<file path="src/rtl/uio_arb_pkg.sv">
// Shared types and width helpers for the uio pad-bus arbiter.
package uio_arb_pkg;

    typedef enum logic [1:0] {
        ST_IDLE = 2'd0,
        ST_TURN = 2'd1,
        ST_OWN  = 2'd2
    } arb_state_t;

    localparam logic DIR_IN  = 1'b0;
    localparam logic DIR_OUT = 1'b1;

    // Index/counter width that stays legal (>=1 bit) when n collapses to 1.
    function automatic int idx_w(input int n);
        return (n > 1) ? $clog2(n) : 1;
    endfunction

endpackage

</file>
<file path="src/rtl/rr_pick.sv">
// Combinational round-robin priority encoder: first requester at or after i_ptr wins.
module rr_pick
    import uio_arb_pkg::*;
#(
    parameter int NREQ = 4,
    parameter int IW   = idx_w(NREQ)
) (
    input  logic [NREQ-1:0] i_req,
    input  logic [IW-1:0]   i_ptr,
    output logic [NREQ-1:0] o_win,
    output logic [IW-1:0]   o_idx,
    output logic            o_vld
);

    logic [IW-1:0] w_cand;

    // Walk from the far end back toward i_ptr so the nearest hit overwrites the rest.
    always_comb begin
        o_win  = '0;
        o_idx  = '0;
        o_vld  = 1'b0;
        w_cand = '0;
        for (int k = NREQ - 1; k >= 0; k--) begin
            w_cand = IW'((int'(i_ptr) + k) % NREQ);
            if (i_req[w_cand]) begin
                o_win = NREQ'(1) << w_cand;
                o_idx = w_cand;
                o_vld = 1'b1;
            end
        end
    end

endmodule

</file>
<file path="src/rtl/uio_bus_arbiter.sv">
// Round-robin owner of the uio pad bus: latched direction, turnaround gap and hold watchdog.
module uio_bus_arbiter
    import uio_arb_pkg::*;
#(
    parameter int         NREQ     = 4,
    parameter int         TURN_CYC = 1,
    parameter int         MAX_HOLD = 16,
    parameter logic [7:0] OE_MASK  = 8'hFF
) (
    input  logic              clk,
    input  logic              rst_n,
    input  logic              ena,
    input  logic [NREQ-1:0]   req,
    input  logic [NREQ-1:0]   dir,
    input  logic [NREQ*8-1:0] wdata,
    output logic [NREQ-1:0]   gnt,
    output logic [7:0]        rdata,
    output logic              rvalid,
    output logic              busy,
    output logic              timeout,
    input  logic [7:0]        uio_in,
    output logic [7:0]        uio_out,
    output logic [7:0]        uio_oe
);

    localparam int            IW        = idx_w(NREQ);
    localparam int            HW        = idx_w(MAX_HOLD);
    localparam logic [HW-1:0] HOLD_LAST = HW'(MAX_HOLD - 1);
    localparam logic [1:0]    TURN_LAST = 2'(TURN_CYC - 1);

    arb_state_t      r_state;
    logic [IW-1:0]   r_ptr;
    logic [IW-1:0]   r_win;
    logic            r_odir;
    logic            r_cur_dir;
    logic [HW-1:0]   r_hold_cnt;
    logic [1:0]      r_turn_cnt;
    logic [NREQ-1:0] r_gnt;
    logic [7:0]      r_rdata;
    logic            r_rvalid;
    logic            r_busy;
    logic            r_timeout;
    logic [7:0]      r_uio_out;
    logic [7:0]      r_uio_oe;

    logic [NREQ-1:0] w_pick_win;
    logic [IW-1:0]   w_pick_idx;
    logic            w_pick_vld;
    logic [IW-1:0]   w_ptr_next;
    logic [7:0]      w_owner_wdata;
    logic            w_owner_req;

    rr_pick #(
        .NREQ (NREQ),
        .IW   (IW)
    ) u_rr_pick (
        .i_req (req),
        .i_ptr (r_ptr),
        .o_win (w_pick_win),
        .o_idx (w_pick_idx),
        .o_vld (w_pick_vld)
    );

    // The just-served owner drops to lowest priority for the next arbitration.
    assign w_ptr_next    = (r_win == IW'(NREQ - 1)) ? '0 : r_win + 1'b1;
    assign w_owner_wdata = wdata[8*r_win +: 8];
    assign w_owner_req   = req[r_win];

    always_ff @(posedge clk or negedge rst_n) begin
        if (!rst_n) begin
            r_state    <= ST_IDLE;
            r_ptr      <= '0;
            r_win      <= '0;
            r_odir     <= DIR_IN;
            r_cur_dir  <= DIR_IN;
            r_hold_cnt <= '0;
            r_turn_cnt <= '0;
            r_gnt      <= '0;
            r_rdata    <= '0;
            r_rvalid   <= 1'b0;
            r_busy     <= 1'b0;
            r_timeout  <= 1'b0;
            r_uio_out  <= '0;
            r_uio_oe   <= '0;
        end else begin
            r_timeout <= 1'b0;
            r_rvalid  <= 1'b0;
            if (!ena) begin
                r_state    <= ST_IDLE;
                r_busy     <= 1'b0;
                r_gnt      <= '0;
                r_uio_oe   <= '0;
                r_cur_dir  <= DIR_IN;
                r_hold_cnt <= '0;
                r_turn_cnt <= '0;
            end else begin
                case (r_state)
                    ST_IDLE: begin
                        if (w_pick_vld) begin
                            r_win  <= w_pick_idx;
                            r_odir <= dir[w_pick_idx];
                            r_busy <= 1'b1;
                            if (dir[w_pick_idx] == r_cur_dir) begin
                                r_state <= ST_OWN;
                                r_gnt   <= w_pick_win;
                            end else begin
                                r_state    <= ST_TURN;
                                r_turn_cnt <= '0;
                                r_uio_oe   <= '0;
                            end
                        end
                    end
                    ST_TURN: begin
                        if (r_turn_cnt == TURN_LAST) begin
                            r_state   <= ST_OWN;
                            r_cur_dir <= r_odir;
                            r_gnt     <= NREQ'(1) << r_win;
                        end else begin
                            r_turn_cnt <= r_turn_cnt + 2'd1;
                        end
                    end
                    ST_OWN: begin
                        if (r_cur_dir == DIR_OUT) begin
                            r_uio_oe  <= OE_MASK;
                            r_uio_out <= w_owner_wdata;
                        end else begin
                            r_uio_oe <= '0;
                            r_rdata  <= uio_in;
                            r_rvalid <= 1'b1;
                        end
                        // A voluntary release takes precedence over the watchdog.
                        if (!w_owner_req || (r_hold_cnt == HOLD_LAST)) begin
                            r_state    <= ST_IDLE;
                            r_busy     <= 1'b0;
                            r_gnt      <= '0;
                            r_ptr      <= w_ptr_next;
                            r_hold_cnt <= '0;
                            r_timeout  <= w_owner_req;
                        end else begin
                            r_hold_cnt <= r_hold_cnt + 1'b1;
                        end
                    end
                    default: begin
                        r_state <= ST_IDLE;
                        r_busy  <= 1'b0;
                        r_gnt   <= '0;
                    end
                endcase
            end
        end
    end

    assign gnt     = r_gnt;
    assign rdata   = r_rdata;
    assign rvalid  = r_rvalid;
    assign busy    = r_busy;
    assign timeout = r_timeout;
    assign uio_out = r_uio_out;
    assign uio_oe  = r_uio_oe;

endmodule

</file>
<file path="config.mk">
export PLATFORM = asap7
export DESIGN_NAME = uio_bus_arbiter
export DESIGN_NICKNAME = d
export VERILOG_FILES = /design/src/rtl/uio_arb_pkg.sv /design/src/rtl/rr_pick.sv /design/src/rtl/uio_bus_arbiter.sv
export SDC_FILE = /design/constraint.sdc
export NUM_CORES = 1
export LEC_CHECK = 0
export BUFFER_PORTS_ARGS = -buffer_cell BUFx2_ASAP7_75t_R
export CORE_MARGIN = 0.75
export CORE_UTILIZATION = 49
export CORNER = BC
export DETAILED_ROUTE_END_ITERATION = 10
export GPL_ROUTABILITY_DRIVEN = 0
export MAX_ROUTING_LAYER = M5
export PLACE_DENSITY = 0.84
export SKIP_CTS_REPAIR_TIMING = 1
export SYNTH_ARGS = -nofsm -noshare
export SYNTH_HDL_FRONTEND = slang
export SYNTH_SLANG_ARGS = --single-unit
export TNS_END_PERCENT = 30
</file>
<file path="constraint.sdc">
# times in ps, capacitances in fF
create_clock -name clk -period 234 [get_ports clk]
set_input_delay 35.1 -clock clk [delete_from_list [all_inputs] [get_ports clk]]
set_output_delay 35.1 -clock clk [all_outputs]
set_load 0.5 [all_outputs]
</file>
# Yosys cells after proc, flatten, opt, wreduce, memory -nomap -nowiden
# Index checks and enable logic that the tools add are counted.
# Widths: inputs -> output; s select.
# totals
word_cells	127
register_bits	45
n_memories	0
mem_bits_ro	0
latch_bits	0
output_inout_bits	31
in_bits	51
ram_bits	0
# classes
eq_ne	17
div_mod_pow	0
n_lt_le_gt_ge	6
n_reduce_logical	14
mul	0
n_mux	63
bitwise_logic	1
n_shift	6
add_sub_neg	6
# ops
operator	n
$mux 4	12
$mux 8	4
$shiftx 32x6->8	1
$mux 2	14
$mux 1	22
$reduce_and 3->1	7
$shl 1x2->4 const A	5
$lt 2x3->1 const B	6
$pmux 8 s2	1
$ne 3x3->1 const B	5
$bmux 1 s2	6
$pmux 4 s3	1
$reduce_and 4->1	2
$add 2x1->2 const B	3
$ne 2x1->1 const B	3
$ne 3x1->1 const B	2
$pmux 2 s3	1
$add 2x2->2 const B	2
$add 4x1->4 const B	1
$eq 2x2->1 const B	2
$eq 4x4->1 const B	1
$logic_not 2->1	2
$pmux 2 s2	1
$ne 3x2->1 const B	1
8 further kinds	8

# Depth between registers and ports, before layout
# Gate-level depths: netlist of the first run.
# logic_depth
depth_word	14
mapped_depth	9

# By module
# Synthesis of the first run repeated with hierarchy kept, for this count alone.
# unflattened
hier_cells	297
hier_area_um2	37.748
# modules_own_cells
mod	instances	seq_area_each_um2	cells_per_inst	area_per_inst_um2
uio_bus_arbiter	1	14.405	264	34.161
rr_pick	1	0.000	33	3.587

# Worst setup path before layout of the first run
# OpenSTA, ideal clock, no wires.
# synth_path
path_type	flip-flop to flip-flop
startpoint	register r_ptr[0]
endpoint	register r_gnt[0], in the netlist gnt[0]
path_slack_ps	-5.6
period_less_slack_ps	239.6
path_stages_with_launch	9
arrival_time_ps	224.9
cell_sequence	DFFASRHQNx1 BUFx4f NAND2x1 OA211x2 OA22x2 OA211x2 OR5x1 AOI21x1 OA21x2
# synth_via
elab_chain_cells	12
# synth_rtl
item	line	text
from (decl)	uio_bus_arbiter.sv:32	logic [IW-1:0] r_ptr;
from (signal assigned)	uio_bus_arbiter.sv:136	r_ptr <= w_ptr_next;
$add 2x2->2	rr_pick.sv:24	w_cand = IW'((int'(i_ptr) + k) % NREQ);
$bmux 1 s2	rr_pick.sv:25	if (i_req[w_cand]) begin
$mux 1 (not written as such)	rr_pick.sv:25	
$mux 2 (4 in series)	rr_pick.sv:25	
$bmux 1 s2	uio_bus_arbiter.sv:103	if (dir[w_pick_idx] == r_cur_dir) begin
$mux 1 (not written as such)	uio_bus_arbiter.sv:103	
$eq 1x1->1	uio_bus_arbiter.sv:103	
$ne 3x3->1 (no source line)	--	
$reduce_and 4->1 (no source line)	--	
to (signal assigned)	uio_bus_arbiter.sv:105	r_gnt <= w_pick_win;
to (signal assigned)	uio_bus_arbiter.sv:117	r_gnt <= NREQ'(1) << r_win;
to (decl)	uio_bus_arbiter.sv:38	logic [NREQ-1:0] r_gnt;
# Several ways; a longest one is shown, not always the timed one. The select of a mux whose other input is x is not followed.
# A chain may end at the register's enable or synchronous reset.

# Final worst setup path of the first run
# layout_path
startpoint	register r_ptr[0]
endpoint	register r_gnt[2], in the netlist gnt[2]
# Same word-level chain as after synthesis.

==> flow_summary_export.csv, run 1 <==
group,metric,value,unit
clocking,numCtsBuffers,5,
routing,antenna_left,0,
worst_setup_path,worstRegToRegCells,8,
flow_run,max-cap-violations,0,
synth,ys_async_sr_fraction,100,%
sta,finalHoldViolCount,0,
clocking,clkTransAtPathRegs,29,ps
final_layout,n_antenna_cell,0,
routing,wl_per_cell,1.65,um
sta,clock.fmax,4.00,GHz
worst_setup_path,crit_cells,8,
global_route,grt_pass1_wl,1360,um
worst_setup_path,cpPeakStageDelay,47,ps
global_route,grt.total_usage,12.1,%
worst_setup_path,r2r_start,"r_ptr[0]",
power_and_ir_drop,cellLeakagePower,25.7,nW
sta,fin_crit,250,ps
min_path,hold_start,"uio_in[2]",
final_layout,final_cell_mix,"BUFx2, INVx1, DFFASRHQNx1, TIEHIx1",
status,status,"complete, but fails checks",
synth,syn_area_per_cell,0.126,um^2
worst_setup_path,path_buf_inv,1,
clocking,cts_max_level,2,
worst_setup_path,worstSetupEndpoint,"gnt[2]",
routing,routed_wl,845,um
sta,drv_slew,0,
clocking,tritoncts,"built",
sta,final.period_utilization,107,%
floorplanning,die_area,110,um^2
final_layout,drive_gt1_share,41.3,%
sta,worst_pin_slew,130,ps
synth,netlist_instances,317,
sta,finalClockSkew,3.92,ps
global_route,grt_max_degree,39,
min_path,min_path_type,"input port to register",
worst_setup_path,worst_ep_required_time,262,ps
sta,rsz0062_at_grt,"yes",
worst_setup_path,reg2reg_to,"gnt[2]",
floorplanning,rows,33,
final_layout,synthToLayoutAreaGrowth,25.8,%
routing,initialDrtViolationCount,100,
clocking,clkLatencyLatePin,41,ps
sta,layout_setup_ws,-15.7,ps
final_layout,layout_commonest_cell,"BUFx2",
synth,ys.flop_type,"DFFASRHQNx1",
global_route,grt.overflow.total,0,
worst_setup_path,worst_path_dominant_cell_family,"simple AND/OR/NAND/NOR gates",
routing,drc_errors,0,
synth,yosys_register_bits,38,
place,hpwl,671,um
sta,finalSetupViolations,7,
routing,drt_first_pass_iters,4,
global_route,grt_pass1_vias,3245,
floorplanning,die_w,10.5,um
floorplanning,initial_core_util,49.8,%
sta,whs,4.51,ps
power_and_ir_drop,ir_drop,6.10,mV
floorplanning,die_y,10.5,um
worst_setup_path,worstSetupStartpointType,"register",
final_layout,nNetsFinal,495,
sta,relSlewSlack,59.5,%
min_path,holdPathStages,2,
worst_setup_path,cp-end-kind,"register",
power_and_ir_drop,power_density,28900,mW/mm^2
worst_setup_path,cp_slowest_cell,"DFFASRHQNx1",
worst_setup_path,ff2ff_setup_slack,-16,ps
place,portBuffers,81,
synth,synth.cell_area,39.8,um^2
final_layout,nFillCells,444,
floorplanning,boundaryPins,82,
worst_setup_path,path_class,"register to register",
worst_setup_path,arrival,277,ps
routing,via_per_inst,6.44,
final_layout,finish.utilization,62.7,%
clocking,clkSinkCount,38,
synth,yosysWarnings,1,
routing,vias,3290,
clocking,cts-root-buf,"BUFx2",
worst_setup_path,cp_cell_sequence,"BUFx6f -> AND3x2 -> AO221x2 -> OR4x1 -> AND4x1 -> OR5x1 -> AOI21x1 -> OA21x2",
status,violations,"setup timing",
floorplanning,coreArea,79.9,um^2
synth,synth_seq_area_share,36.2,%
worst_setup_path,cp-startpoint,"r_ptr[0]",
synth,yosysUniqueCellTypes,41,
clocking,cts_buffer_depth,2,
worst_setup_path,cp_max_fo,8,
per-layer routing:
| metal | up-vias | track usage [%] | wire length (um) |
|---|---|---|---|
| M1 | 1288 | - | - |
| M2 | 1726 | 19.0 | 278 |
| M3 | 221 | 20.5 | 442 |
| M4 | 55 | 2.46 | 86 |
| M5 | 0 | 2.87 | 38 |
| M6 | 0 | - | 0 |
| M7 | - | - | 0 |
power by group:
part	total (mW)	internal [mW]	switching, mW
Clock	0.130	0.0373	0.0925
Combinational	0.874	0.464	0.410
Sequential	0.442	0.358	0.0841
Total	1.45	0.860	0.587
area by class of cell:
class | count | area, um^2 | area share (%)
Sequential cell | 38 | 14.4 | 28.8
Clock inverter | 3 | 0.248 | 0.495
Timing Repair Buffer | 108 | 8.33 | 16.6
Clock buffer | 5 | 0.365 | 0.728
Inverter | 66 | 2.93 | 5.85
Tie cell | 38 | 1.66 | 3.32
Multi-Input combinational cell | 187 | 20.2 | 40.3
Tap cell | 66 | 1.92 | 3.85
registers in the layout, summed over array words and instances, names as in the netlist:
| register | count |
|---|---|
| busy | 1 |
| gnt | 4 |
| r_cur_dir | 1 |
| r_hold_cnt | 4 |
| r_odir | 1 |
| r_ptr | 2 |
| r_state | 2 |
| r_turn_cnt | 2 |
| r_win | 2 |
| rdata | 8 |
| rvalid | 1 |
| timeout | 1 |
| uio_oe | 1 |
| uio_out | 8 |
synth_stat cells (3+ instances only):
master	number	area, um^2
INVx1	65	2.84
DFFASRHQNx1	38	14.4
NAND2x1	28	2.45
OA211x2	22	2.57
AO21x1	21	1.84
NOR2x1	16	1.40
BUFx2	15	1.09
OA21x2	13	1.33
OR4x1	13	1.33
OAI21x1	11	1.28
AND3x1	9	0.787
AND2x2	7	0.612
OR3x1	6	0.525
AND4x1	5	0.510
OR4x2	4	0.467
AO31x2	3	0.700
AO32x1	3	0.350
BUFx3	3	0.262
BUFx8	3	0.525
OR3x4	3	0.394
how the worst min path moves through the flow:
stage	endpoint	slack [ps]
2_1_floorplan	busy	18
3_3_place_gp	uio_out[1]	38
3_5_place_dp	uio_out[1]	38
4_1_cts	rdata[2]	4
5_1_grt	rdata[2]	2
6_report	rdata[2]	5
cell families after synthesis:
logic type | count (synthesis) | synth area share, %
buf+inv | 91 | 13.2
compound gates | 90 | 27.6
other cells | 1 | 0.110
simple gates | 97 | 22.9
flops | 38 | 36.2
through the flow:
step | setup slack [ps] | TNS [ps] | instances | cell area [um^2] | total power, mW
floorplan | 0.495 | 0 | 354 | 41.5 | 1.11
global placement | -6.26 | -25.1 | 501 | 49.2 | 1.29
detailed placement | -10.6 | -49.5 | 501 | 49.2 | 1.31
CTS | -15.9 | -80.6 | 509 | 49.8 | 1.43
global route | -20.8 | -116 | 511 | 50.1 | 1.50
finish | -15.7 | -72.2 | 511 | 50.1 | 1.45
Power figures use the tool's default switching activity.
==> run 2, diff against run 1 <==
Settings changed: BUFFER_PORTS_ARGS -buffer_cell BUFx2_ASAP7_75t_R to -buffer_cell BUFx3_ASAP7_75t_R, SKIP_LAST_GASP from default to 1.
==> flow_summary_export.csv, run 2 (same netlist as run 1, synthesis figures left out) <==
group,metric,value,unit
sta,relSlewSlack,71.7,%
final_layout,synthToLayoutAreaGrowth,27.7,%
sta,drv_slew,0,
sta,fin_crit,248,ps
sta,final.period_utilization,106,%
final_layout,final_area,50.8,um^2
floorplanning,coreArea,79.9,um^2
routing,via_per_inst,6.59,
final_layout,n_antenna_cell,0,
global_route,grt_use_m3,19.5,%
routing,vias,3342,
global_route,grt_max_degree,39,
worst_setup_path,worst_ep_required_time,262,ps
clocking,clkSinkCount,38,
routing,wl_per_cell,1.63,um
worst_setup_path,worstSetupStartpointType,"register",
place,dp_cells,498,
routing,drc_errors,0,
clocking,cts_buffer_depth,2,
power_and_ir_drop,ir_drop,6.37,mV
status,status,"complete, but fails checks",
clocking,clkLatencyLatePin,41,ps
floorplanning,die_area,110,um^2
place,place_area,50.1,um^2
global_route,grt.total_usage,12.1,%
clocking,cts_max_level,2,
clocking,clkTransAtPathRegs,29,ps
floorplanning,boundaryPins,82,
sta,layout_setup_ws,-14.0,ps
final_layout,drive_gt1_share,40.6,%
clocking,numCtsBuffers,5,
global_route,busiest_layer,"M2",
routing,initialDrtViolationCount,67,
place,hpwl,658,um
clocking,tritoncts,"built",
routing,routed_wl,828,um
final_layout,layoutNonFillerInstCount,507,
power_and_ir_drop,cellLeakagePower,27.3,nW
global_route,gr-usage-m4,2.61,%
global_route,grt_pass1_vias,3111,
floorplanning,die_w,10.5,um
status,violations,"setup timing",
global_route,m2_usage,19.8,%
power_and_ir_drop,finalPower,1.46,mW
final_layout,finish.utilization,63.6,%
floorplanning,rows,33,
worst_setup_path,cp-end-kind,"register",
sta,rsz0062_at_grt,"yes",
routing,antenna_left,0,
place,portBuffers,81,
power_and_ir_drop,power_density,28700,mW/mm^2
global_route,grt_pass1_wl,1350,um
sta,finalHoldViolCount,0,
flow_run,max-cap-violations,0,
sta,finalClockSkew,3.92,ps
worst_setup_path,path_class,"register to register",
worst_setup_path,arrival,276,ps
sta,worst_pin_slew,90.6,ps
final_layout,nNetsFinal,491,
final_layout,layout_commonest_cell,"BUFx3",
routing,drt_first_pass_iters,4,
floorplanning,die_y,10.5,um
sta,clock.fmax,4.03,GHz
final_layout,final_cell_mix,"BUFx3, INVx1, DFFASRHQNx1, TIEHIx1, NAND2x1",
sta,finalSetupViolations,7,
clocking,cts-root-buf,"BUFx2",
worst_setup_path,cp_max_fo,5,
floorplanning,initial_core_util,49.8,%
final_layout,nFillCells,442,
global_route,grt.overflow.total,0,
min_path,min_path_type,"input port to register",
run 2: cell count changes in the layout (fill, tap and decap cells not counted), sizes merged:
cell | before | now
BUF | 113 | 109
run 2: routing by layer:
metal | part of all wire, % | wire length [um]
M2 | 33 | 273
M7 | 0 | 0
M5 | 5.1 | 42
M3 | 50 | 415
M4 | 12 | 97
M6 | 0 | 0
run 2: layout make-up:
class                      count  area, um^2  share of cell area (%)
clock buffer                   5       0.365                   0.717
clock inverter                 3       0.248                   0.488
inverter                      66        2.93                    5.77
multi-input combinational    187        20.1                    39.6
sequential                    38        14.4                    28.3
tap                           66        1.92                    3.79
tie                           38        1.66                    3.27
timing repair buffer         104        9.14                    18.0
run 2: critical path, stage by stage, from the launching register on:
cell and delay (ps):
DFFASRHQNx1 57, BUFx3 22, OR4x2 36, AND4x1 18, OA211x2 23, OR5x1 39, AOI21x1 18, OA21x2 21
run 2: worst paths after layout:
path	from	to	slack [ps]	cells past startpoint
max	r_ptr[0]	gnt[0]	-14	7
min	uio_in[2]	rdata[2]	3	2
max reg2reg	r_ptr[0]	gnt[0]	-14	7
min reg2reg	uio_out[5]	uio_out[5]	39	1
max in group asynchronous	rst_n	r_hold_cnt[3]	198	2
min in group asynchronous	rst_n	uio_out[5]	9	2
run 2: per-stage QoR:
step           setup TNS [ps]  setup slack [ps]  hold WS, ps
5_1_grt                  -119             -19.1       0.0933
4_1_cts                 -71.9             -13.5         1.12
3_3_place_gp            -16.3             -4.21         37.8
2_1_floorplan               0             0.495         18.2
3_5_place_dp            -36.6             -7.81         38.1
6_report                -78.8             -14.0         2.69
run 2: power by group:
group          switching [mW]  leakage (nW)  internal (mW)
registers              0.0891          4.27          0.358
clock network          0.0919         0.397         0.0378
logic                   0.400          22.7          0.481
==> run 3, diff against run 2 <==
Settings changed: CORE_UTILIZATION 49 to 50, CTS_BUF_LIST from default to BUFx4_ASAP7_75t_R, MAX_ROUTING_LAYER M5 to default, PLACE_DENSITY 0.84 to 0.86.
==> flow_summary_export.csv, run 3 (same netlist as run 1, synthesis figures left out) <==
group,metric,value,unit
clocking,tritoncts,"built",
routing,wl_per_cell,1.63,um
sta,rsz0062_at_grt,"yes",
floorplanning,rows,32,
global_route,grt_max_degree,39,
sta,finalClockSkew,2.64,ps
power_and_ir_drop,finalPower,1.51,mW
worst_setup_path,cp-startpoint,"r_ptr[1]",
routing,via_per_inst,6.45,
global_route,grt_pass1_vias,3074,
routing,initialDrtViolationCount,70,
floorplanning,boundaryPins,82,
place,hpwl,662,um
final_layout,final_area,51.5,um^2
routing,routed_wl,835,um
final_layout,finish.utilization,66.9,%
routing,drc_errors,0,
status,status,"complete, but fails checks",
worst_setup_path,worst_ep_required_time,273,ps
worst_setup_path,worst_path_dominant_cell_family,"simple AND/OR/NAND/NOR gates",
worst_setup_path,cp_slowest_cell,"DFFASRHQNx1",
sta,worst_pin_slew,89.1,ps
clocking,cts_buffer_depth,2,
worst_setup_path,r2r_start,"r_ptr[1]",
clocking,clkSinkCount,38,
sta,final.setup.tns,-77.5,ps
worst_setup_path,arrival,288,ps
place,portBuffers,81,
worst_setup_path,path_buf_inv,1,
clocking,cts_max_level,2,
floorplanning,initial_core_util,51.7,%
min_path,min_path_type,"input port to async pin",
sta,relSlewSlack,72.2,%
power_and_ir_drop,cellLeakagePower,27.8,nW
final_layout,n_antenna_cell,0,
worst_setup_path,cpPeakStageDelay,58,ps
sta,layout_setup_ws,-15.0,ps
sta,finalSetupViolations,7,
final_layout,nFillCells,422,
routing,vias,3304,
routing,drt_first_pass_iters,4,
global_route,grt_pass1_wl,1340,um
flow_run,max-cap-violations,0,
place,pre_cts_ws,-12.7,ps
worst_setup_path,cp_max_fo,7,
sta,final.period_utilization,106,%
power_and_ir_drop,ir_drop,6.19,mV
global_route,grt.total_usage,9.27,%
clocking,clkLatencyLatePin,43,ps
worst_setup_path,worstSetupStartpointType,"register",
clocking,clkTransAtPathRegs,19,ps
final_layout,nNetsFinal,498,
clocking,cts-root-buf,"BUFx4",
sta,finalHoldViolCount,0,
sta,drv_slew,0,
power_and_ir_drop,power_density,29400,mW/mm^2
place,place_area,50.2,um^2
final_layout,drive_gt1_share,41.5,%
worst_setup_path,cp_cell_sequence,"AND3x2 -> AO221x2 -> OR4x1 -> AND4x1 -> OR5x1 -> BUFx3 -> AO211x2 -> OA21x2",
floorplanning,coreArea,77.0,um^2
sta,clock.fmax,4.02,GHz
floorplanning,die_w,10.4,um
clocking,numCtsBuffers,5,
final_layout,synthToLayoutAreaGrowth,29.4,%
routing,antenna_left,0,
sta,fin_crit,249,ps
floorplanning,die_y,10.4,um
global_route,grt.overflow.total,0,
floorplanning,die_area,109,um^2
final_layout,layout_commonest_cell,"BUFx3",
worst_setup_path,path_class,"register to register",
status,violations,"setup timing",
worst_setup_path,cp-end-kind,"register",
final_layout,final_cell_mix,"BUFx3, INVx1, DFFASRHQNx1, TIEHIx1, NAND2x1",
==> run 3: changes by cell type in the layout (fill, tap and decap cells not counted), sizes merged <==
cell	change
BUF	+7
==> run 3: layer usage <==
metal  up-vias  GRT usage, %  wire length (um)
M2        1747          19.8               280
M6           0             0                 0
M4          47          2.51                85
M1        1294             -                 -
M7           -             0                 0
M5           0          3.35                42
M3         216          19.4               426
==> run 3: worst paths after layout <==
check                              to  slack (ps)  cells after the start
max                            gnt[3]         -15                      8
min                        uio_out[5]           2                      1
max reg2reg                    gnt[3]         -15                      8
min reg2reg                uio_out[0]          38                      1
max in group asynchronous        busy         211                      1
min in group clk             rdata[4]           2                      2
==> run 3: cell type report <==
cell class	count	area (um^2)	area share [%]
Inverter	66	2.93	5.69
Tap cell	64	1.87	3.62
Clock buffer	5	0.510	0.991
Tie cell	38	1.66	3.23
Multi-Input combinational cell	187	20.1	39.1
Timing Repair Buffer	111	9.74	18.9
Clock inverter	3	0.248	0.481
Sequential cell	38	14.4	28.0
==> run 3: power by group <==
part	total [mW]	switching (mW)	leakage, nW	internal, mW
clock network	0.152	0.0930	0.560	0.0594
registers	0.440	0.0809	4.27	0.359
logic	0.920	0.417	23.0	0.503
total	1.51	0.590	27.8	0.922
==> run 3: through the flow <==
step	hold WS (ps)	instances
after global routing	0.494	512
final	1.53	512
after CTS	1.65	506
after detailed placement	38.0	498
after floorplan	18.2	354
after global placement	37.8	498
